Note: the PDK is modified. The flow below ran on IHP SG13G2 with a modified .lib file, in which the cells' delays, pin capacitances and power were randomly rescaled. The results are therefore not those of the original IHP SG13G2. The other PDK files (.lef, .gds, wire RC) are unchanged.

`src/rtl/fdsynch_bank.sv`:
```
// fdsynch_bank: CHANNELS independent WIDTH-bit registers, each loaded through a STAGES-deep synchroniser and a STABLE-sample filter (optional raw force-load under `FDSYNCH_BANK_FORCE_EN`).
// Latency: STAGES+STABLE clocks from a d/ld change to q (STAGES+1 when STABLE=1); frc loads at the next edge.
// Backpressure: none; inputs are sampled every cycle and q holds until the next qualifying load.
module fdsynch_bank #(
    parameter int WIDTH    = 8,
    parameter int CHANNELS = 4,
    parameter int STAGES   = 2,
    parameter int STABLE   = 2
) (
    input  logic                      clk,
    input  logic                      resetl,
    input  logic [CHANNELS*WIDTH-1:0] d,
    input  logic [CHANNELS-1:0]       ld,
    output logic [CHANNELS*WIDTH-1:0] q,
    output logic [CHANNELS-1:0]       upd,
    output logic [CHANNELS-1:0]       stab
`ifdef FDSYNCH_BANK_FORCE_EN
    ,
    input  logic [CHANNELS-1:0]       frc
`endif
);

    localparam int            CW      = $clog2(STABLE + 1);
    localparam logic [CW-1:0] CNT_MAX = CW'(STABLE);
    localparam logic [CW-1:0] CNT_ONE = CW'(1);

    if (STAGES < 1 || STAGES > 4) begin : g_bad_stages
        $error("fdsynch_bank: STAGES must be in 1..4");
    end
    if (STABLE < 1 || STABLE > 15) begin : g_bad_stable
        $error("fdsynch_bank: STABLE must be in 1..15");
    end

    for (genvar c = 0; c < CHANNELS; c++) begin : g_ch
        // ld and d share one synchroniser word so they can never skew apart
        logic [WIDTH:0]   sync_r [STAGES];
        logic [WIDTH-1:0] d_raw;
        logic [WIDTH-1:0] d_s;
        logic [WIDTH-1:0] prev_r;
        logic [WIDTH-1:0] q_r;
        logic             ld_s;
        logic             frc_c;
        logic             load;
        logic             upd_r;
        logic             stab_r;
        logic [CW-1:0]    cnt_r;
        logic [CW-1:0]    cnt_nxt;

        assign d_raw       = d[c*WIDTH +: WIDTH];
        assign {ld_s, d_s} = sync_r[STAGES-1];

`ifdef FDSYNCH_BANK_FORCE_EN
        assign frc_c = frc[c];
`else
        assign frc_c = 1'b0;
`endif

        always_comb begin
            cnt_nxt = cnt_r;
            if (d_s != prev_r) begin
                cnt_nxt = CNT_ONE;
            end else if (cnt_r != CNT_MAX) begin
                cnt_nxt = cnt_r + 1'b1;
            end
        end

        assign load = ld_s && (cnt_nxt == CNT_MAX);

        always_ff @(posedge clk) begin
            if (!resetl) begin
                for (int i = 0; i < STAGES; i++) begin
                    sync_r[i] <= '0;
                end
                prev_r <= '0;
                cnt_r  <= '0;
                q_r    <= '0;
                upd_r  <= 1'b0;
                stab_r <= 1'b0;
            end else begin
                sync_r[0] <= {ld[c], d_raw};
                for (int i = 1; i < STAGES; i++) begin
                    sync_r[i] <= sync_r[i-1];
                end
                prev_r <= d_s;
                // Force takes the raw input and restarts the filter from zero
                if (frc_c) begin
                    q_r    <= d_raw;
                    upd_r  <= (d_raw != q_r);
                    cnt_r  <= '0;
                    stab_r <= 1'b0;
                end else begin
                    cnt_r  <= cnt_nxt;
                    stab_r <= (cnt_nxt == CNT_MAX);
                    upd_r  <= load && (d_s != q_r);
                    if (load) begin
                        q_r <= d_s;
                    end
                end
            end
        end

        assign q[c*WIDTH +: WIDTH] = q_r;
        assign upd[c]              = upd_r;
        assign stab[c]             = stab_r;
    end

endmodule

```
`config.mk`:
```
export PLATFORM = ihp-sg13g2
export DESIGN_NAME = fdsynch_bank
export DESIGN_NICKNAME = d
export VERILOG_FILES = /design/src/rtl/fdsynch_bank.sv
export SDC_FILE = /design/constraint.sdc
export NUM_CORES = 1
export LEC_CHECK = 0
export BUFFER_PORTS_ARGS = -buffer_cell sg13g2_buf_4
export CAP_MARGIN = 20
export CELL_PAD_IN_SITES_DETAIL_PLACEMENT = 1
export CELL_PAD_IN_SITES_GLOBAL_PLACEMENT = 2
export CORE_MARGIN = 22
export CORE_UTILIZATION = 25
export CTS_CLUSTER_SIZE = 4
export DETAILED_ROUTE_END_ITERATION = 8
export GPL_ROUTABILITY_DRIVEN = 0
export GPL_TIMING_DRIVEN = 1
export LIB_FILES = /design/modified/sg13g2_stdcell_typ_1p20V_25C.lib
export PLACE_DENSITY_LB_ADDON = 0.1
export SKIP_LAST_GASP = 1
export SYNTH_ARGS = -nofsm -noshare
export SYNTH_HDL_FRONTEND = slang
export SYNTH_SLANG_ARGS = --single-unit
```
`constraint.sdc`:
```
create_clock -name clk -period 0.8 [get_ports clk]
set_clock_uncertainty 0.15 [all_clocks]
set_input_delay 0 -clock clk [delete_from_list [all_inputs] [get_ports clk]]
set_output_delay 0 -clock clk [all_outputs]
set_load 0.01 [all_outputs]
```
`ihp-sg13g2_excerpts/config.mk`:
```
# Some lines of ihp-sg13g2/config.mk
# The design's config.mk overrides what is set with ?=.
export DONT_USE_CELLS += \
sg13g2_lgcp_1 \
sg13g2_sighold \
sg13g2_slgcp_1 \
sg13g2_dfrbp_2
export CORE_MARGIN ?= 17.5
export PLACE_DENSITY ?= 0.65
export MIN_ROUTING_LAYER    ?= Metal2
export MAX_ROUTING_LAYER    ?= Metal5
```
`ihp-sg13g2_excerpts/tech.lef`:
```
# Some lines of ihp-sg13g2/lef/sg13g2_tech.lef
LAYER Metal2
  TYPE ROUTING ;
  DIRECTION VERTICAL ;
  PITCH 0.48 ;
  WIDTH 0.20 ;
END Metal2
LAYER Metal3
  TYPE ROUTING ;
  DIRECTION HORIZONTAL ;
  PITCH 0.42 ;
  WIDTH 0.20 ;
END Metal3
LAYER Metal4
  TYPE ROUTING ;
  DIRECTION VERTICAL ;
  PITCH 0.48 ;
  WIDTH 0.20 ;
END Metal4
LAYER Metal5
  TYPE ROUTING ;
  DIRECTION HORIZONTAL ;
  PITCH 0.42 ;
  WIDTH 0.20 ;
END Metal5
# Some lines of ihp-sg13g2/lef/sg13g2_stdcell.lef
SITE CoreSite
  CLASS CORE ;
  SIZE 0.48 BY 3.78 ;
END CoreSite
```
`ihp-sg13g2_excerpts/setRC.tcl`:
```
# Some lines of ihp-sg13g2/setRC.tcl
# Resistance in kohm and capacitance in pF, per um of wire. Final timing uses extracted values instead.
set_layer_rc -layer Metal2 -resistance 2.53519E-03 -capacitance 1.69121E-04
set_layer_rc -layer Metal3 -resistance 1.54329E-03 -capacitance 1.82832E-04
set_layer_rc -layer Metal4 -resistance 6.31424E-04 -capacitance 1.66454E-04
set_layer_rc -layer Metal5 -resistance 6.84051E-04 -capacitance 8.57431E-05
set_wire_rc -signal -resistance 2.07259E-03 -capacitance 1.73072E-04
set_wire_rc -clock -resistance 2.48603E-03 -capacitance 1.44812E-04
```
`ihp-sg13g2_excerpts/modified/cells.lib`:
```
/* modified .lib (not the original values) */
/* An excerpt, not the whole library; the values are the modified ones that the flow read. Cells:
   for some kinds of gate, the type with the most instances after synthesis of run 1. It also covers
   part of the worst setup path after layout of run 1. Some of that path's arcs have their delay
   table, with only the index points near the path's slews and loads. Where several tables fit an
   arc's edges, the slowest sets its delay; tables that set no delay on this path are left out. The
   other tables are samples, cut to their first index points. Other cells, attributes and tables are
   omitted. */
/* /design/modified/sg13g2_stdcell_typ_1p20V_25C.lib (modified) */
library (sg13g2_stdcell_typ_1p20V_25C) {
  delay_model : table_lookup;
  capacitive_load_unit (1,pf);
  leakage_power_unit : "1pW";
  time_unit : "1ns";
  voltage_unit : "1V";
  input_threshold_pct_fall : 50;
  input_threshold_pct_rise : 50;
  nom_voltage : 1.2;
  output_threshold_pct_fall : 50;
  output_threshold_pct_rise : 50;
  slew_lower_threshold_pct_fall : 20;
  slew_lower_threshold_pct_rise : 20;
  slew_upper_threshold_pct_fall : 80;
  slew_upper_threshold_pct_rise : 80;
  power_lut_template (POWER_7x7ds1) {
    variable_1 : input_transition_time;
    variable_2 : total_output_net_capacitance;
  }
  lu_table_template (TIMING_DELAY_7x7ds1) {
    variable_1 : input_net_transition;
    variable_2 : total_output_net_capacitance;
  }
  power_lut_template (passive_POWER_7x1ds1) {
    variable_1 : input_transition_time;
  }
  cell (sg13g2_a22oi_1) {
    area : 10.8486;
    cell_leakage_power : 168.027;
    pin (Y) {
      direction : "output";
      function : "!((A1*A2)+(B1*B2))";
      timing () {
        related_pin : "A1";
        timing_sense : negative_unate;
        timing_type : combinational;
        cell_rise (TIMING_DELAY_7x7ds1) {
          index_1 ("0.0186, 0.0966");
          index_2 ("0.001, 0.0234, 0.039");
          values ( \
            "0.0529938, 0.181839, 0.270226", \
            "0.0803874, 0.214479, 0.303232" \
          );
        }
      }
    }
    pin (A1) {
      direction : "input";
      capacitance : 0.00366226;
      rise_capacitance : 0.00363507;
      fall_capacitance : 0.00368945;
    }
    pin (A2) {
      direction : "input";
      capacitance : 0.00365291;
      rise_capacitance : 0.00371353;
      fall_capacitance : 0.00359231;
    }
    pin (B1) {
      direction : "input";
      capacitance : 0.00358469;
      rise_capacitance : 0.00374656;
      fall_capacitance : 0.00342283;
    }
    pin (B2) {
      direction : "input";
      capacitance : 0.00355816;
      rise_capacitance : 0.00363297;
      fall_capacitance : 0.00348336;
    }
  }
  cell (sg13g2_and2_1) {
    area : 9.072;
    cell_leakage_power : 115.592;
    pin (X) {
      direction : "output";
      function : "(A*B)";
      internal_power () {
        related_pin : "B";
        rise_power (POWER_7x7ds1) {
          index_1 ("0.0186, 0.0966");
          index_2 ("0.001, 0.0234");
          values ( \
            "0.0122373, 0.0128675", \
            "0.0118512, 0.0124154" \
          );
        }
      }
    }
    pin (A) {
      direction : "input";
      capacitance : 0.00254256;
      rise_capacitance : 0.00254437;
      fall_capacitance : 0.00254074;
    }
    pin (B) {
      direction : "input";
      capacitance : 0.00253612;
      rise_capacitance : 0.0025895;
      fall_capacitance : 0.00248274;
    }
  }
  cell (sg13g2_and4_1) {
    area : 14.5152;
    pin (X) {
      direction : "output";
      function : "(A*B*C*D)";
      timing () {
        related_pin : "B";
        timing_sense : positive_unate;
        timing_type : combinational;
        cell_rise (TIMING_DELAY_7x7ds1) {
          index_1 ("0.0186, 0.0966");
          index_2 ("0.001, 0.0234, 0.039");
          values ( \
            "0.0880323, 0.14545, 0.176476", \
            "0.108362, 0.165976, 0.197328" \
          );
        }
      }
    }
    pin (A) {
      direction : "input";
      capacitance : 0.00236977;
      rise_capacitance : 0.0023564;
      fall_capacitance : 0.00238314;
    }
    pin (B) {
      direction : "input";
      capacitance : 0.00249579;
      rise_capacitance : 0.00253026;
      fall_capacitance : 0.00246131;
    }
    pin (C) {
      direction : "input";
      capacitance : 0.00249119;
      rise_capacitance : 0.00253497;
      fall_capacitance : 0.00244741;
    }
    pin (D) {
      direction : "input";
      capacitance : 0.00249915;
      rise_capacitance : 0.00255237;
      fall_capacitance : 0.00244592;
    }
  }
  cell (sg13g2_buf_1) {
    area : 7.2576;
    cell_leakage_power : 98.1821;
    pin (X) {
      direction : "output";
      function : "A";
    }
    pin (A) {
      direction : "input";
      capacitance : 0.00190125;
      rise_capacitance : 0.00192589;
      fall_capacitance : 0.0018766;
    }
  }
  cell (sg13g2_buf_8) {
    area : 23.5872;
    pin (X) {
      direction : "output";
      function : "A";
      timing () {
        related_pin : "A";
        timing_sense : positive_unate;
        timing_type : combinational;
        cell_rise (TIMING_DELAY_7x7ds1) {
          index_1 ("0.0186, 0.0966, 0.174");
          index_2 ("0.001, 0.1872");
          values ( \
            "0.0307287, 0.0707911", \
            "0.0515232, 0.0922323", \
            "0.0650518, 0.106841" \
          );
        }
      }
    }
    pin (A) {
      direction : "input";
      capacitance : 0.00719526;
      rise_capacitance : 0.00731543;
      fall_capacitance : 0.00707508;
    }
  }
  cell (sg13g2_dfrbpq_1) {
    area : 48.9888;
    cell_leakage_power : 515.621;
    pin (Q) {
      direction : "output";
      function : "IQ";
      timing () {
        related_pin : "CLK";
        timing_sense : non_unate;
        timing_type : rising_edge;
        cell_fall (TIMING_DELAY_7x7ds1) {
          index_1 ("0.0186, 0.0966");
          index_2 ("0.001, 0.0234");
          values ( \
            "0.0971996, 0.131744", \
            "0.120893, 0.155517" \
          );
        }
      }
    }
    pin (CLK) {
      direction : "input";
      capacitance : 0.00249271;
      rise_capacitance : 0.00267242;
      fall_capacitance : 0.00228306;
      internal_power () {
        rise_power (passive_POWER_7x1ds1) {
          index_1 ("0.0186, 0.0966");
          values ( \
            "0.0108259, 0.0104473" \
          );
        }
      }
    }
    pin (D) {
      direction : "input";
      capacitance : 0.00127766;
      rise_capacitance : 0.00126858;
      fall_capacitance : 0.00128675;
    }
    pin (RESET_B) {
      direction : "input";
      capacitance : 0.00457799;
      rise_capacitance : 0.00458693;
      fall_capacitance : 0.00457054;
    }
    ff (IQ,IQN) {
      clear : "RESET_B'";
      clocked_on : "CLK";
      next_state : "D";
    }
  }
  cell (sg13g2_inv_1) {
    area : 5.4432;
    cell_leakage_power : 80.0141;
    pin (Y) {
      direction : "output";
      function : "!(A)";
      timing () {
        related_pin : "A";
        timing_sense : negative_unate;
        timing_type : combinational;
        cell_rise (TIMING_DELAY_7x7ds1) {
          index_1 ("0.0186, 0.0966, 0.174");
          index_2 ("0.001, 0.0234");
          values ( \
            "0.0195365, 0.0806521", \
            "0.0378417, 0.12101", \
            "0.0469863, 0.152978" \
          );
        }
      }
    }
    pin (A) {
      direction : "input";
      capacitance : 0.00232263;
      rise_capacitance : 0.00236455;
      fall_capacitance : 0.00228073;
    }
  }
  cell (sg13g2_mux2_1) {
    area : 18.144;
    cell_leakage_power : 391.679;
    pin (X) {
      direction : "output";
      function : "(!S*A0)+(S*A1)";
      timing () {
        related_pin : "S";
        timing_sense : negative_unate;
        timing_type : combinational;
        when : "(A0 * !A1)";
        cell_fall (TIMING_DELAY_7x7ds1) {
          index_1 ("0.0186, 0.0966");
          index_2 ("0.001, 0.0234");
          values ( \
            "0.0803921, 0.118717", \
            "0.0997554, 0.138038" \
          );
        }
      }
      internal_power () {
        related_pin : "S";
        rise_power (POWER_7x7ds1) {
          index_1 ("0.0186, 0.0966");
          index_2 ("0.001, 0.0234, 0.039");
          values ( \
            "0.0109829, 0.0114434, 0.0114767", \
            "0.0108724, 0.0113095, 0.0113802" \
          );
        }
      }
    }
    pin (A0) {
      direction : "input";
      capacitance : 0.00294738;
      rise_capacitance : 0.00299239;
      fall_capacitance : 0.00290236;
    }
    pin (A1) {
      direction : "input";
      capacitance : 0.00305769;
      rise_capacitance : 0.00310251;
      fall_capacitance : 0.00301286;
    }
    pin (S) {
      direction : "input";
      capacitance : 0.00535333;
      rise_capacitance : 0.00540239;
      fall_capacitance : 0.00530427;
    }
  }
  cell (sg13g2_nand4_1) {
    area : 10.8864;
    cell_leakage_power : 90.6561;
    pin (Y) {
      direction : "output";
      function : "!(A*B*C*D)";
      timing () {
        related_pin : "A";
        timing_sense : negative_unate;
        timing_type : combinational;
        cell_rise (TIMING_DELAY_7x7ds1) {
          index_1 ("0.0186, 0.0966, 0.174");
          index_2 ("0.001, 0.0234");
          values ( \
            "0.0220761, 0.0735094", \
            "0.0425455, 0.108538", \
            "0.052708, 0.136472" \
          );
        }
      }
    }
    pin (A) {
      direction : "input";
      capacitance : 0.00252651;
      rise_capacitance : 0.00255417;
      fall_capacitance : 0.00249883;
    }
    pin (B) {
      direction : "input";
      capacitance : 0.0026491;
      rise_capacitance : 0.00273414;
      fall_capacitance : 0.00256405;
    }
    pin (C) {
      direction : "input";
      capacitance : 0.00266558;
      rise_capacitance : 0.00276181;
      fall_capacitance : 0.00256935;
    }
    pin (D) {
      direction : "input";
      capacitance : 0.00263942;
      rise_capacitance : 0.00274672;
      fall_capacitance : 0.00253213;
    }
  }
  cell (sg13g2_nor2_1) {
    area : 7.2576;
    cell_leakage_power : 66.3388;
    pin (Y) {
      direction : "output";
      function : "!(A+B)";
    }
    pin (A) {
      direction : "input";
      capacitance : 0.00322312;
      rise_capacitance : 0.00319291;
      fall_capacitance : 0.00325333;
    }
    pin (B) {
      direction : "input";
      capacitance : 0.0030942;
      rise_capacitance : 0.00317234;
      fall_capacitance : 0.00301606;
    }
  }
  cell (sg13g2_nor4_2) {
    area : 21.7728;
    pin (Y) {
      direction : "output";
      function : "!(A+B+C+D)";
      timing () {
        related_pin : "A";
        timing_sense : negative_unate;
        timing_type : combinational;
        cell_rise (TIMING_DELAY_7x7ds1) {
          index_1 ("0.0186, 0.0966");
          index_2 ("0.001, 0.0468");
          values ( \
            "0.104532, 0.362947", \
            "0.12846, 0.387393" \
          );
        }
      }
    }
    pin (A) {
      direction : "input";
      capacitance : 0.00610441;
      rise_capacitance : 0.00603389;
      fall_capacitance : 0.00617492;
    }
    pin (B) {
      direction : "input";
      capacitance : 0.00606019;
      rise_capacitance : 0.0060418;
      fall_capacitance : 0.00607857;
    }
    pin (C) {
      direction : "input";
      capacitance : 0.00601238;
      rise_capacitance : 0.00604216;
      fall_capacitance : 0.00598261;
    }
    pin (D) {
      direction : "input";
      capacitance : 0.00586601;
      rise_capacitance : 0.0060618;
      fall_capacitance : 0.00567022;
    }
  }
  cell (sg13g2_o21ai_1) {
    area : 9.072;
    cell_leakage_power : 103.845;
    pin (Y) {
      direction : "output";
      function : "!((A1+A2)*B1)";
      timing () {
        related_pin : "A1";
        timing_sense : negative_unate;
        timing_type : combinational;
        cell_rise (TIMING_DELAY_7x7ds1) {
          index_1 ("0.0186, 0.0966, 0.174");
          index_2 ("0.001, 0.0234");
          values ( \
            "0.0655047, 0.219154", \
            "0.0934413, 0.250911", \
            "0.111606, 0.27809" \
          );
        }
      }
    }
    pin (A1) {
      direction : "input";
      capacitance : 0.00360756;
      rise_capacitance : 0.00370667;
      fall_capacitance : 0.00350844;
    }
    pin (A2) {
      direction : "input";
      capacitance : 0.00357444;
      rise_capacitance : 0.00377447;
      fall_capacitance : 0.00337442;
    }
    pin (B1) {
      direction : "input";
      capacitance : 0.0034343;
      rise_capacitance : 0.00353059;
      fall_capacitance : 0.00333801;
    }
  }
  cell (sg13g2_or2_1) {
    area : 9.072;
    cell_leakage_power : 105.703;
    pin (X) {
      direction : "output";
      function : "(A+B)";
      timing () {
        related_pin : "A";
        timing_sense : positive_unate;
        timing_type : combinational;
        cell_rise (TIMING_DELAY_7x7ds1) {
          index_1 ("0.0186, 0.0966");
          index_2 ("0.001, 0.0234, 0.039");
          values ( \
            "0.038893, 0.0844153, 0.114384", \
            "0.064536, 0.110419, 0.140425" \
          );
        }
      }
    }
    pin (A) {
      direction : "input";
      capacitance : 0.00207375;
      rise_capacitance : 0.00206581;
      fall_capacitance : 0.00208168;
    }
    pin (B) {
      direction : "input";
      capacitance : 0.00192958;
      rise_capacitance : 0.00197313;
      fall_capacitance : 0.00188603;
    }
  }
  cell (sg13g2_tiehi) {
    area : 7.2576;
    cell_leakage_power : 84.1958;
    pin (L_HI) {
      direction : "output";
      function : "1";
    }
  }
  cell (sg13g2_xnor2_1) {
    area : 14.5152;
    cell_leakage_power : 297.994;
    pin (Y) {
      direction : "output";
      function : "!(A^B)";
    }
    pin (A) {
      direction : "input";
      capacitance : 0.00528448;
      rise_capacitance : 0.00531568;
      fall_capacitance : 0.00525328;
    }
    pin (B) {
      direction : "input";
      capacitance : 0.00478301;
      rise_capacitance : 0.00480303;
      fall_capacitance : 0.00476299;
    }
  }
  cell (sg13g2_xor2_1) {
    area : 14.5152;
    pin (X) {
      direction : "output";
      function : "(A^B)";
      timing () {
        related_pin : "A";
        timing_sense : positive_unate;
        timing_type : combinational;
        when : "!B";
        cell_fall (TIMING_DELAY_7x7ds1) {
          index_1 ("0.0186, 0.0966");
          index_2 ("0.001, 0.0234");
          values ( \
            "0.0578536, 0.0984654", \
            "0.0769441, 0.118225" \
          );
        }
      }
    }
    pin (A) {
      direction : "input";
      capacitance : 0.00540055;
      rise_capacitance : 0.00546483;
      fall_capacitance : 0.00533627;
    }
    pin (B) {
      direction : "input";
      capacitance : 0.00482747;
      rise_capacitance : 0.00490376;
      fall_capacitance : 0.00475118;
    }
  }
}
```
(results with the modified .lib)
## The excerpt's cells in the synthesized netlist of run 1

Instances and area:

| cell type | count | total area (um2) |
|---|---|---|
| dfrbpq_1 | 148 | 7,250.3 |
| and2_1 | 144 | 1,306.4 |
| mux2_1 | 32 | 580.6 |
| xnor2_1 | 32 | 464.5 |
| xor2_1 | 30 | 435.5 |
| buf_1 | 24 | 174.2 |
| nand4_1 | 12 | 130.6 |
| nor2_1 | 8 | 58.1 |
| nor4_2 | 6 | 130.6 |
| o21ai_1 | 4 | 36.3 |
| inv_1 | 4 | 21.8 |
| and4_1 | 2 | 29.0 |
| a22oi_1 | 2 | 21.7 |
| or2_1 | 2 | 18.1 |
| tiehi | 1 | 7.3 |
| types not in the excerpt (6) | 24 | 217.7 |
| total | 475 | 10,882.7 |

## Worst setup path after layout of run 1, arc by arc

With extracted wires. A load is pins plus wire; the timer also models wire resistance, so a delay can differ from the table's value at that load.

| start of the path | value |
|---|---|
| path type | reg2reg |
| launch clock arrival | 0.1710 ns |

Arc by arc:

| cell type | timing arc | edges | input wire delay (ns) | input transition (ns) | output load (pF) | cell delay (ns) |
|---|---|---|---|---|---|---|
| dfrbpq_1 | CLK to Q | rise to fall | 0.0000 | 0.0129 | 0.0075 | 0.1054 |
| xor2_1 | A to X | fall to fall | 0.0001 | 0.0202 | 0.0116 | 0.0773 |
| nor4_2 | A to Y | fall to rise | 0.0002 | 0.0550 | 0.0032 | 0.1278 |
| buf_2 | A to X | rise to rise | 0.0000 | 0.0860 | 0.0095 | 0.0558 |
| and4_1 | B to X | rise to rise | 0.0002 | 0.0182 | 0.0151 | 0.1240 |
| buf_8 | A to X | rise to rise | 0.0002 | 0.0584 | 0.0533 | 0.0524 |
| mux2_1 | S to X | rise to fall | 0.0005 | 0.0219 | 0.0062 | 0.0901 |

| end of the path | value |
|---|---|
| data arrival time | 0.8051 ns |
| required time | 0.7480 ns |
| slack | -0.0571 ns |

(results with the modified .lib)
==> results by group, run 1 <==
Status
  – Status: finished, violations left
  – Failing checks: max-fanout violations, negative setup slack

Finish
  – Nets@finish: 946
  – Layout overhead on the synthesized area: 54.6%
  – Most common cell after layout, fill and taps aside: tiehi
  – Layout cell share with drive strength beyond 1: 18.1%
  – Most frequent cells in the layout: tiehi, and2_1, dfrbpq_1
  – ANT cells: 0
  – Util after Layout: 38.8%

Placement
  – PortBufs: 77
  – Post-DP HPWL: 14100 um
  – Pre-CTS WS: -0.0622 ns

STA
  – Max-fanout violation count: 1
  – Slew Limit Fails: 0
  – Slew headroom: 94.7%
  – Worst Tran Pin Value: 0.134 ns
  – Final hold violation count: 0
  – Final setup TNS: -1.16 ns
  – FMAX: 1.17 GHz
  – Setup violators final: 31
  – RSZ-0062 raised after global routing: true
  – Min Tclk post-route: 0.857 ns
  – Setup WS post-layout: -0.0571 ns
  – Final period util: 107%

Clocking
  – Max clock buf depth: 3
  – Clock Pin Slew Worst Setup and Hold Paths: 0.01 ns
  – TritonCTS Buffers: 49
  – Sink Count: 148
  – Worst-Skew Late Latency: 0.17 ns
  – H-tree levels: 5
  – CTS root buffer: buf_8
  – CTS tree: done

Global routing
  – Congestion Overflow GR: 0
  – Antenna violations before repair: 0
  – First-pass GRT wire length: 31600 um
  – Pin count of the biggest net entering global routing: 17
  – Vias in the first global route: 4760
  – Total GRT Usage: 4.29%

Min path
  – Hold worst-path end: g_ch[3].sync_r[0][14]
  – Hold Startpoint: g_ch[3].sync_r[0][5]
  – Worst hold path type: flop to flop
  – Worst Hold Depth: 1

Route
  – DRC: 0
  – WL/cell: 21.5 um
  – Initial drt markers: 90
  – Vias: 4032
  – ANT nets after route: 0
  – Pre-antenna DRT Iters: 4
  – Drt total wl: 19700 um
  – Via-to-Cell Ratio: 4.39

Floorplanning
  – Top Ports: 78
  – Core footprint: 0.0433 mm2
  – Starting density of the core: 25.1%
  – FP Rows: 55
  – Tap cells: 0
  – Die area: 0.0638 mm2
  – Die width: 253 um
  – Chip height: 253 um

Worst setup path
  – Max incr delay on CP: 0.13 ns
  – Reg2reg end: g_ch[1].q_r[3]
  – Worst Path Required: 0.75 ns
  – CP arrival: 0.81 ns
  – Critical Path Fanout Max: 6
  – Critical path launch point: g_ch[1].prev_r[7]
  – Buffers & Inverters on Critical Path: 2
  – Crit-path leading delay family: simple AND/OR/NAND/NOR gates
  – Crit path launch type: flop
  – Critical R2R Launch: g_ch[1].prev_r[7]
  – Critical Path Sink Type: flop
  – Cell-by-cell trace of the critical path: xor2_1 > nor4_2 > buf_2 > and4_1 > buf_8 > mux2_1
  – Worst reg-to-reg path cell count: 6
  – Worst R2R Setup Slack: -0.06 ns
  – Slowest CP cell: nor4_2
  – Crit Path Class: flop to flop

Power and ir drop
  – Final Power: 24000 uW
  – Pwr/cell area: 1430 mW/mm2
  – VDD IR-drop max: 28.2 mV
  – Static leakage: 2.38 uW

Logic synthesis
  – Mapped cell area: 0.0109 mm2
  – Top cells by area, synth: dfrbpq_1, and2_1, mux2_1, xnor2_1, xor2_1
  – Yosys top cell by area: dfrbpq_1
  – Mean area per synthesized cell: 22.9 um2
  – Post-synthesis cell count: 475
  – Register area share after synthesis: 66.6%
  – Synth cell types: 21
  – Top-area cell type share of the netlist area: 66.6%
  – Flops & latches, synth: 148
  – Ys Warns: 1

Job
  – Max Cap Viol: 0
Yosys cell counts (all sizes together):
library cell and number:
a22oi 2, and2 144, and4 2, buf 28, dfrbpq 148, inv 4, mux2 32, nand2 8
nand3 2, nand4 12, nor2 8, nor2b 4, nor3 6, nor4 6, o21ai 4, or2 2
tiehi 1, xnor2 32, xor2 30
worst max-delay path by stage:
| stage | slack (ns) | cells past startpoint | endpoint |
|---|---|---|---|
| 2_1_floorplan | 0.002 | 5 | g_ch[1].q_r[0] |
| 4_1_cts | -0.06 | 5 | g_ch[1].q_r[1] |
| 6_report | -0.06 | 6 | g_ch[1].q_r[3] |
| 3_5_place_dp | -0.06 | 5 | g_ch[1].q_r[3] |
| 5_1_grt | -0.12 | 5 | g_ch[0].q_r[1] |
| 3_3_place_gp | -0.05 | 5 | g_ch[0].q_r[3] |
report_power, final:
part / internal (uW) / switching, uW / total (uW)
sequential: 10100 / 60.4 / 10200
combinational: 1030 / 370 / 1400
clock: 10100 / 2320 / 12400
metal layers:
metal	part of all wire, %	vias up	GRT usage (%)	wire length [um]
Metal5	0	-	0	0
Metal4	0.33	0	0.0271	66
Metal3	42	9	6.69	8240
Metal2	58	1639	10.9	11400
Metal1	-	2384	-	-
flip-flops by register name, indices dropped and copies added (netlist names):
register	flops
g_ch.cnt_r	4
g_ch.prev_r	32
g_ch.q_r	32
g_ch.stab_r	4
g_ch.sync_r	72
g_ch.upd_r	4
cell type report:
class | instances | area (um2)
Fill cell | 2893 | 26500
Sequential cell | 148 | 7260
Timing Repair Buffer | 263 | 3470
Multi-Input combinational cell | 294 | 3430
Clock buffer | 49 | 1500
Tie cell | 148 | 1070
Clock inverter | 12 | 65.3
Inverter | 4 | 21.8
stage by stage:
stage	std cells	hold slack [ns]	instance area [um2]
2_1_floorplan	622	-0.0906	12000
3_3_place_gp	755	-0.0559	13500
3_5_place_dp	755	-0.0558	13500
4_1_cts	915	0.0105	16700
5_1_grt	918	0.0140	16800
6_report	918	0.00977	16800
logic make-up after synthesis:
group                     count (synthesis)  synth area share [%]
buffers and inverters                    32                  2.13
xor gates and xnor gates                 62                  8.27
and+or+nand+nor                         194                  17.0
muxes                                    32                  5.34
AOI/OAI and AO/OA                         6                 0.533
DFF                                     148                  66.6
other                                     1                0.0667
worst register-to-register path, stage delays in order, from the launching register on:
cell	delay [ns]
dfrbpq_1	0.11
xor2_1	0.08
nor4_2	0.13
buf_2	0.06
and4_1	0.12
buf_8	0.05
mux2_1	0.09
timing repair:
item	in CTS	in global routing
pin swaps	15	6
hold buffers	99	0
setup endpoints to repair	39	49
setup buffers	1	3
gates resized for setup	16	12
endpoints found under the hold margin	139	0
(Power assumes the default switching activity.)
==> inputs of run 2 (changes only) <==
==> constraint.sdc (replaced) <==
create_clock -name clk -period 1 [get_ports clk]
set_clock_uncertainty 0.15 [all_clocks]
set_input_delay 0 -clock clk [delete_from_list [all_inputs] [get_ports clk]]
set_output_delay 0 -clock clk [all_outputs]
set_load 0.01 [all_outputs]
(results with the modified .lib)
==> results by group, run 2 (synthesis results as in run 1) <==
Floorplanning
  – Top Ports: 78 (unchanged)
  – Core footprint: 0.0433 mm2 (unchanged)
  – Die width: 253 um (unchanged)
  – Tap cells: 0 (unchanged)
  – Die area: 0.0638 mm2 (unchanged)
  – Starting density of the core: 25.1% (unchanged)
  – FP Rows: 55 (unchanged)
  – Chip height: 253 um (unchanged)

Clocking
  – Worst-Skew Late Latency: 0.17 ns (about the same)
  – Sink Count: 148 (unchanged)
  – CTS tree: done (unchanged)
  – CTS root buffer: buf_8 (unchanged)
  – H-tree levels: 5 (unchanged)
  – Clock Pin Slew Worst Setup and Hold Paths: 0.01 ns (about the same)
  – PostCTS Resize Cnt: 0 (was 16)
  – TritonCTS Buffers: 49 (unchanged)
  – Max clock buf depth: 3 (unchanged)

STA
  – Setup violators final: 0 (was 31)
  – Max-fanout violation count: 1 (unchanged)
  – WHS: 0.0106 ns (was 0.00977 ns)
  – Worst Tran Pin Value: 0.172 ns (was 0.134 ns)
  – Final period util: 92.2% (was 107%)
  – Slew Limit Fails: 0 (unchanged)
  – Setup WS post-layout: 0.0783 ns (was -0.0571 ns)
  – Min Tclk post-route: 0.922 ns (was 0.857 ns)
  – FMAX: 1.08 GHz (was 1.17 GHz)
  – Final hold violation count: 0 (unchanged)
  – RSZ-0062 raised after global routing: false (was true)
  – Final setup TNS: 0 ns (was -1.16 ns)
  – Slew headroom: 93.2% (was 94.7%)

Route
  – Pre-antenna DRT Iters: 4 (unchanged)
  – Initial drt markers: 86 (was 90)
  – ANT nets after route: 0 (unchanged)
  – WL/cell: 22.4 um (was 21.5 um)
  – Via-to-Cell Ratio: 4.46 (was 4.39)
  – DRC: 0 (unchanged)
  – Vias: 3801 (was 4032)
  – Drt total wl: 19100 um (was 19700 um)

Worst setup path
  – Worst Path Required: 0.95 ns (was 0.75 ns)
  – Crit Path Class: flop to flop (unchanged)
  – Slowest CP cell: nor4_2 (unchanged)
  – Reg2reg end: g_ch[1].q_r[7] (was g_ch[1].q_r[3])
  – Buffers & Inverters on Critical Path: 2 (unchanged)
  – Crit path launch type: flop (unchanged)
  – Crit path top cell by count: buf_2
  – Worst reg-to-reg path cell count: 6 (unchanged)
  – Max incr delay on CP: 0.13 ns (about the same)
  – Critical R2R Launch: g_ch[1].sync_r[0][12] (was g_ch[1].prev_r[7])
  – CP arrival: 0.87 ns (was 0.81 ns)
  – Worst R2R Setup Slack: 0.08 ns (was -0.06 ns)
  – Critical Path Fanout Max: 6 (unchanged)
  – Cell-by-cell trace of the critical path: xor2_1 > nor4_2 > buf_2 > and4_1 > buf_2 > mux2_1 (was xor2_1 > nor4_2 > buf_2 > and4_1 > buf_8 > mux2_1)
  – Critical Path Sink Type: flop (unchanged)
  – Crit-path leading delay family: simple AND/OR/NAND/NOR gates (unchanged)

Finish
  – Largest regs: g_ch.sync_r x72, g_ch.prev_r x32, g_ch.q_r x32 (unchanged)
  – Multi-input gate area: 0.00339 mm2 (was 0.00343 mm2)
  – Fill count: 2902 (was 2893)
  – Nets@finish: 880 (was 946)
  – Layout overhead on the synthesized area: 48.0% (was 54.6%)
  – ANT cells: 0 (unchanged)
  – Most frequent cells in the layout: dfrbpq_1, tiehi, and2_1 (was tiehi, and2_1, dfrbpq_1)
  – Max reg flops: 72 (unchanged)
  – Layout cell share with drive strength beyond 1: 16.1% (was 18.1%)
  – Reg area: 0.00725 mm2 (was 0.00726 mm2)
  – Largest reg by FF count: g_ch.sync_r (unchanged)
  – Util after Layout: 37.2% (was 38.8%)

Min path
  – Hold Startpoint: g_ch[2].sync_r[0][2] (was g_ch[3].sync_r[0][5])
  – Worst hold path type: flop to flop (unchanged)
  – Hold worst-path end: g_ch[2].sync_r[0][11] (was g_ch[3].sync_r[0][14])
  – Worst Hold Depth: 1 (unchanged)

Status
  – Failing checks: max-fanout violations (was max-fanout violations, negative setup slack)
  – Status: finished, violations left (unchanged)

Global routing
  – Antenna violations before repair: 0 (unchanged)
  – Total GRT Usage: 4.22% (was 4.29%)
  – Congestion Overflow GR: 0 (unchanged)
  – Pin count of the biggest net entering global routing: 17 (unchanged)
  – Vias in the first global route: 4485 (was 4760)
  – First-pass GRT wire length: 30700 um (was 31600 um)

Power and ir drop
  – Final Power: 19000 uW (was 24000 uW)
  – Pwr/cell area: 1180 mW/mm2 (was 1430 mW/mm2)
  – VDD IR-drop max: 13.4 mV (was 28.2 mV)
  – Static leakage: 2.45 uW (was 2.38 uW)

Placement
  – Pre-CTS WS: 0.0669 ns (was -0.0622 ns)
  – PortBufs: 77 (unchanged)
  – Post-DP HPWL: 13600 um (was 14100 um)

Job
  – Max Cap Viol: 0 (unchanged)
[run 2: metrics by stage]
stage,instance area (um2),std cells
2_1_floorplan,11900,622
3_3_place_gp,13100,701
3_5_place_dp,13100,701
4_1_cts,16100,851
5_1_grt,16100,852
6_report,16100,852
[run 2: final cells by class]
| type | count | share of cell area [%] |
|---|---|---|
| Timing Repair Buffer | 197 | 17.4 |
| Multi-Input combinational cell | 294 | 21.1 |
| Tie cell | 148 | 6.67 |
| Sequential cell | 148 | 45.0 |
| Clock buffer | 49 | 9.34 |
| Clock inverter | 12 | 0.405 |
| Inverter | 4 | 0.135 |
[run 2: metal layers]
layer   up-vias  track usage (%)  wire length (um)
Metal1     2245                -                 -
Metal2     1552             10.9             11000
Metal3        4             6.51              8050
Metal4        0                0                16
Metal5        -                0                 0
[run 2: repair_timing]
item,in CTS,in global routing
setup endpoints to repair,0,1
setup buffers,0,1
hold buffers,89,0
endpoints found under the hold margin,119,0
[run 2: report_power, final]
group | switching, uW | internal (uW) | total (uW)
clock network | 1850 | 8070 | 9920
registers | 61.7 | 8090 | 8150
logic | 261 | 705 | 966
[run 2: how the worst max path moves through the flow]
stage                     slack [ns]  depth (start not counted)                   from             end
after floorplan                 0.19                          5  g_ch[1].sync_r[0][15]  g_ch[1].q_r[0]
after global placement          0.09                          5  g_ch[2].sync_r[0][14]  g_ch[2].q_r[2]
after detailed placement        0.07                          5  g_ch[1].sync_r[0][15]  g_ch[1].q_r[7]
after CTS                       0.06                          5  g_ch[1].sync_r[0][15]  g_ch[1].q_r[7]
after global routing           0.008                          6  g_ch[1].sync_r[0][12]  g_ch[1].q_r[7]
final                           0.08                          6  g_ch[1].sync_r[0][12]  g_ch[1].q_r[7]
==> inputs of run 3 (changes only) <==
--- a/config.mk
+++ b/config.mk
@@ -17,6 +17,7 @@
 export GPL_TIMING_DRIVEN = 1
 export LIB_FILES = /design/modified/sg13g2_stdcell_typ_1p20V_25C.lib
 export PLACE_DENSITY_LB_ADDON = 0.1
+export RECOVER_POWER = 25
 export SKIP_LAST_GASP = 1
 export SYNTH_ARGS = -nofsm -noshare
 export SYNTH_HDL_FRONTEND = slang
(results with the modified .lib)
==> results by group, run 3 (synthesis results as in run 1) <==
Clocking
  – Sink Count: 148 (unchanged)
  – Max clock buf depth: 3 (unchanged)
  – H-tree levels: 5 (unchanged)
  – Clock Pin Slew Worst Setup and Hold Paths: 0.01 ns (about the same)
  – CTS tree: done (unchanged)
  – Worst-Skew Late Latency: 0.17 ns (about the same)
  – CTS root buffer: buf_8 (unchanged)
  – TritonCTS Buffers: 49 (unchanged)
  – PostCTS Resize Cnt: 0 (unchanged)

STA
  – Setup WS post-layout: 0.0783 ns (about the same)
  – Max-fanout violation count: 1 (unchanged)
  – Min Tclk post-route: 0.922 ns (about the same)
  – Setup violators final: 0 (unchanged)
  – RSZ-0062 raised after global routing: false (unchanged)
  – Final hold violation count: 0 (unchanged)
  – Final period util: 92.2% (about the same)
  – Slew headroom: 93.2% (about the same)
  – Slew Limit Fails: 0 (unchanged)
  – Final setup TNS: 0 ns (unchanged)
  – Worst Tran Pin Value: 0.172 ns (about the same)
  – FMAX: 1.08 GHz (unchanged)

Finish
  – Largest regs: g_ch.sync_r x72, g_ch.prev_r x32, g_ch.q_r x32 (unchanged)
  – Non-filler cells, final: 852 (unchanged)
  – Most frequent cells in the layout: dfrbpq_1, tiehi, and2_1 (unchanged)
  – Nets@finish: 880 (unchanged)
  – Largest reg by FF count: g_ch.sync_r (unchanged)
  – Max reg flops: 72 (unchanged)
  – Layout overhead on the synthesized area: 46.1% (was 48.0%)
  – Util after Layout: 36.7% (was 37.2%)
  – ANT cells: 0 (unchanged)
  – Layout cell share with drive strength beyond 1: 12.7% (was 16.1%)
  – Design area: 0.0159 mm2 (was 0.0161 mm2)

Worst setup path
  – Critical Path Sink Type: flop (unchanged)
  – Crit Path Class: flop to flop (unchanged)
  – Critical Path Fanout Max: 6 (unchanged)
  – Worst Path Required: 0.95 ns (about the same)
  – CP arrival: 0.87 ns (about the same)
  – Crit path launch type: flop (unchanged)

Global routing
  – GRT Max-Usage Layer: Metal2 (unchanged)
  – Grt Metal3 use: 6.51% (unchanged)
  – First-pass GRT wire length: 30700 um (unchanged)
  – Antenna violations before repair: 0 (unchanged)
  – Total GRT Usage: 4.22% (unchanged)
  – Congestion Overflow GR: 0 (unchanged)
  – Pin count of the biggest net entering global routing: 17 (unchanged)
  – Vias in the first global route: 4485 (unchanged)
  – GRT Metal2 Usage: 10.9% (unchanged)
  – Metal4 Usage GRT: 0% (unchanged)

Placement
  – Placed inst area: 0.0131 mm2 (unchanged)
  – DP Cell Count: 701 (unchanged)
  – Pre-CTS WS: 0.0669 ns (unchanged)
  – PortBufs: 77 (unchanged)
  – Post-DP HPWL: 13600 um (unchanged)

Route
  – ANT nets after route: 0 (unchanged)
  – Vias: 3804 (was 3801)
  – WL/cell: 22.4 um (about the same)
  – Initial drt markers: 84 (was 86)
  – Drt total wl: 19100 um (about the same)
  – Pre-antenna DRT Iters: 4 (unchanged)
  – Routed length on Metal3: 8060 um (was 8050 um)
  – Wl on Metal2: 11000 um (about the same)
  – Via-to-Cell Ratio: 4.46 (about the same)
  – DRC: 0 (unchanged)
  – Metal4 routed WL: 15 um (was 16 um)

Power and ir drop
  – Switching pwr: 2170 uW (about the same)
  – Combinational share of power: 5.0% (was 5.1%)
  – Seq pwr share: 42.8% (about the same)
  – Share of total power in the clock network: 52.2% (was 52.1%)
  – Int Pwr: 16800 uW (was 16900 uW)
  – Sw frac: 11.4% (about the same)
  – Static leakage: 2.46 uW (was 2.45 uW)
  – Pwr/cell area: 1200 mW/mm2 (was 1180 mW/mm2)
  – VDD IR-drop max: 13.4 mV (unchanged)

Floorplanning
  – Core footprint: 0.0433 mm2 (unchanged)
  – Tap cells: 0 (unchanged)
  – Starting density of the core: 25.1% (unchanged)
  – FP Rows: 55 (unchanged)
  – Die width: 253 um (unchanged)
  – Die area: 0.0638 mm2 (unchanged)
  – Top Ports: 78 (unchanged)
  – Chip height: 253 um (unchanged)

Min path
  – Worst hold path type: flop to flop (unchanged)

Job
  – Max Cap Viol: 0 (unchanged)

Status
  – Status: finished, violations left (unchanged)
  – Failing checks: max-fanout violations (unchanged)
==> run 3: cell types whose count changed in the layout (fill, tap and decap cells not counted) <==
cell and delta:
buf_1 +29, buf_4 -29
==> run 3: layout make-up <==
class | count | area (um2)
clock buffers | 49 | 1500
fillers | 2924 | 27400
tie cells | 148 | 1070
clock inverters | 12 | 65.3
multi-input cells | 294 | 3390
repair buffers | 197 | 2590
flip-flops and latches | 148 | 7250
inverters | 4 | 21.8
==> run 3: path summary, 6_finish.rpt <==
kind                               from               endpoint  slack, ns  cells past startpoint
setup / recovery  g_ch[1].sync_r[0][12]         g_ch[1].q_r[7]       0.08                      6
hold / removal     g_ch[2].sync_r[0][2]  g_ch[2].sync_r[0][11]       0.01                      1
setup reg to reg  g_ch[1].sync_r[0][12]         g_ch[1].q_r[7]       0.08                      6
hold reg to reg    g_ch[2].sync_r[0][2]  g_ch[2].sync_r[0][11]       0.01                      1
==> run 3: timing repair <==
action	CTS	global route
setup buffers	0	1
endpoints found under the hold margin	119	0
endpoints found under the setup margin	0	1
hold buffers	89	0
==> run 3: per-layer routing <==
metal	vias to the layer above	share of wire, %
Metal1	2247	-
Metal5	-	0
Metal2	1555	58
Metal4	0	0.079
Metal3	2	42
==> run 3: per-stage QoR <==
step           total power (uW)  hold slack (ns)
2_1_floorplan              8550          -0.0906
3_3_place_gp               8800          -0.0564
3_5_place_dp               8800          -0.0554
4_1_cts                   19200          0.00989
5_1_grt                   19600           0.0126
6_report                  19000           0.0107
==> run 3: critical path: stages (launching register included) <==
cell	delay, ns
dfrbpq_1	0.12
xor2_1	0.08
nor4_2	0.13
buf_2	0.06
and4_1	0.13
buf_2	0.08
mux2_1	0.09
==> run 3: power groups by stage <==
stage / registers (uW) / clock network (uW) / logic, uW
floorplan: 8160 / 0 / 392
finish: 8150 / 9920 / 954
global route: 8160 / 10400 / 1040
CTS: 8150 / 10100 / 961
global placement: 8180 / 0 / 622
detailed placement: 8180 / 0 / 622
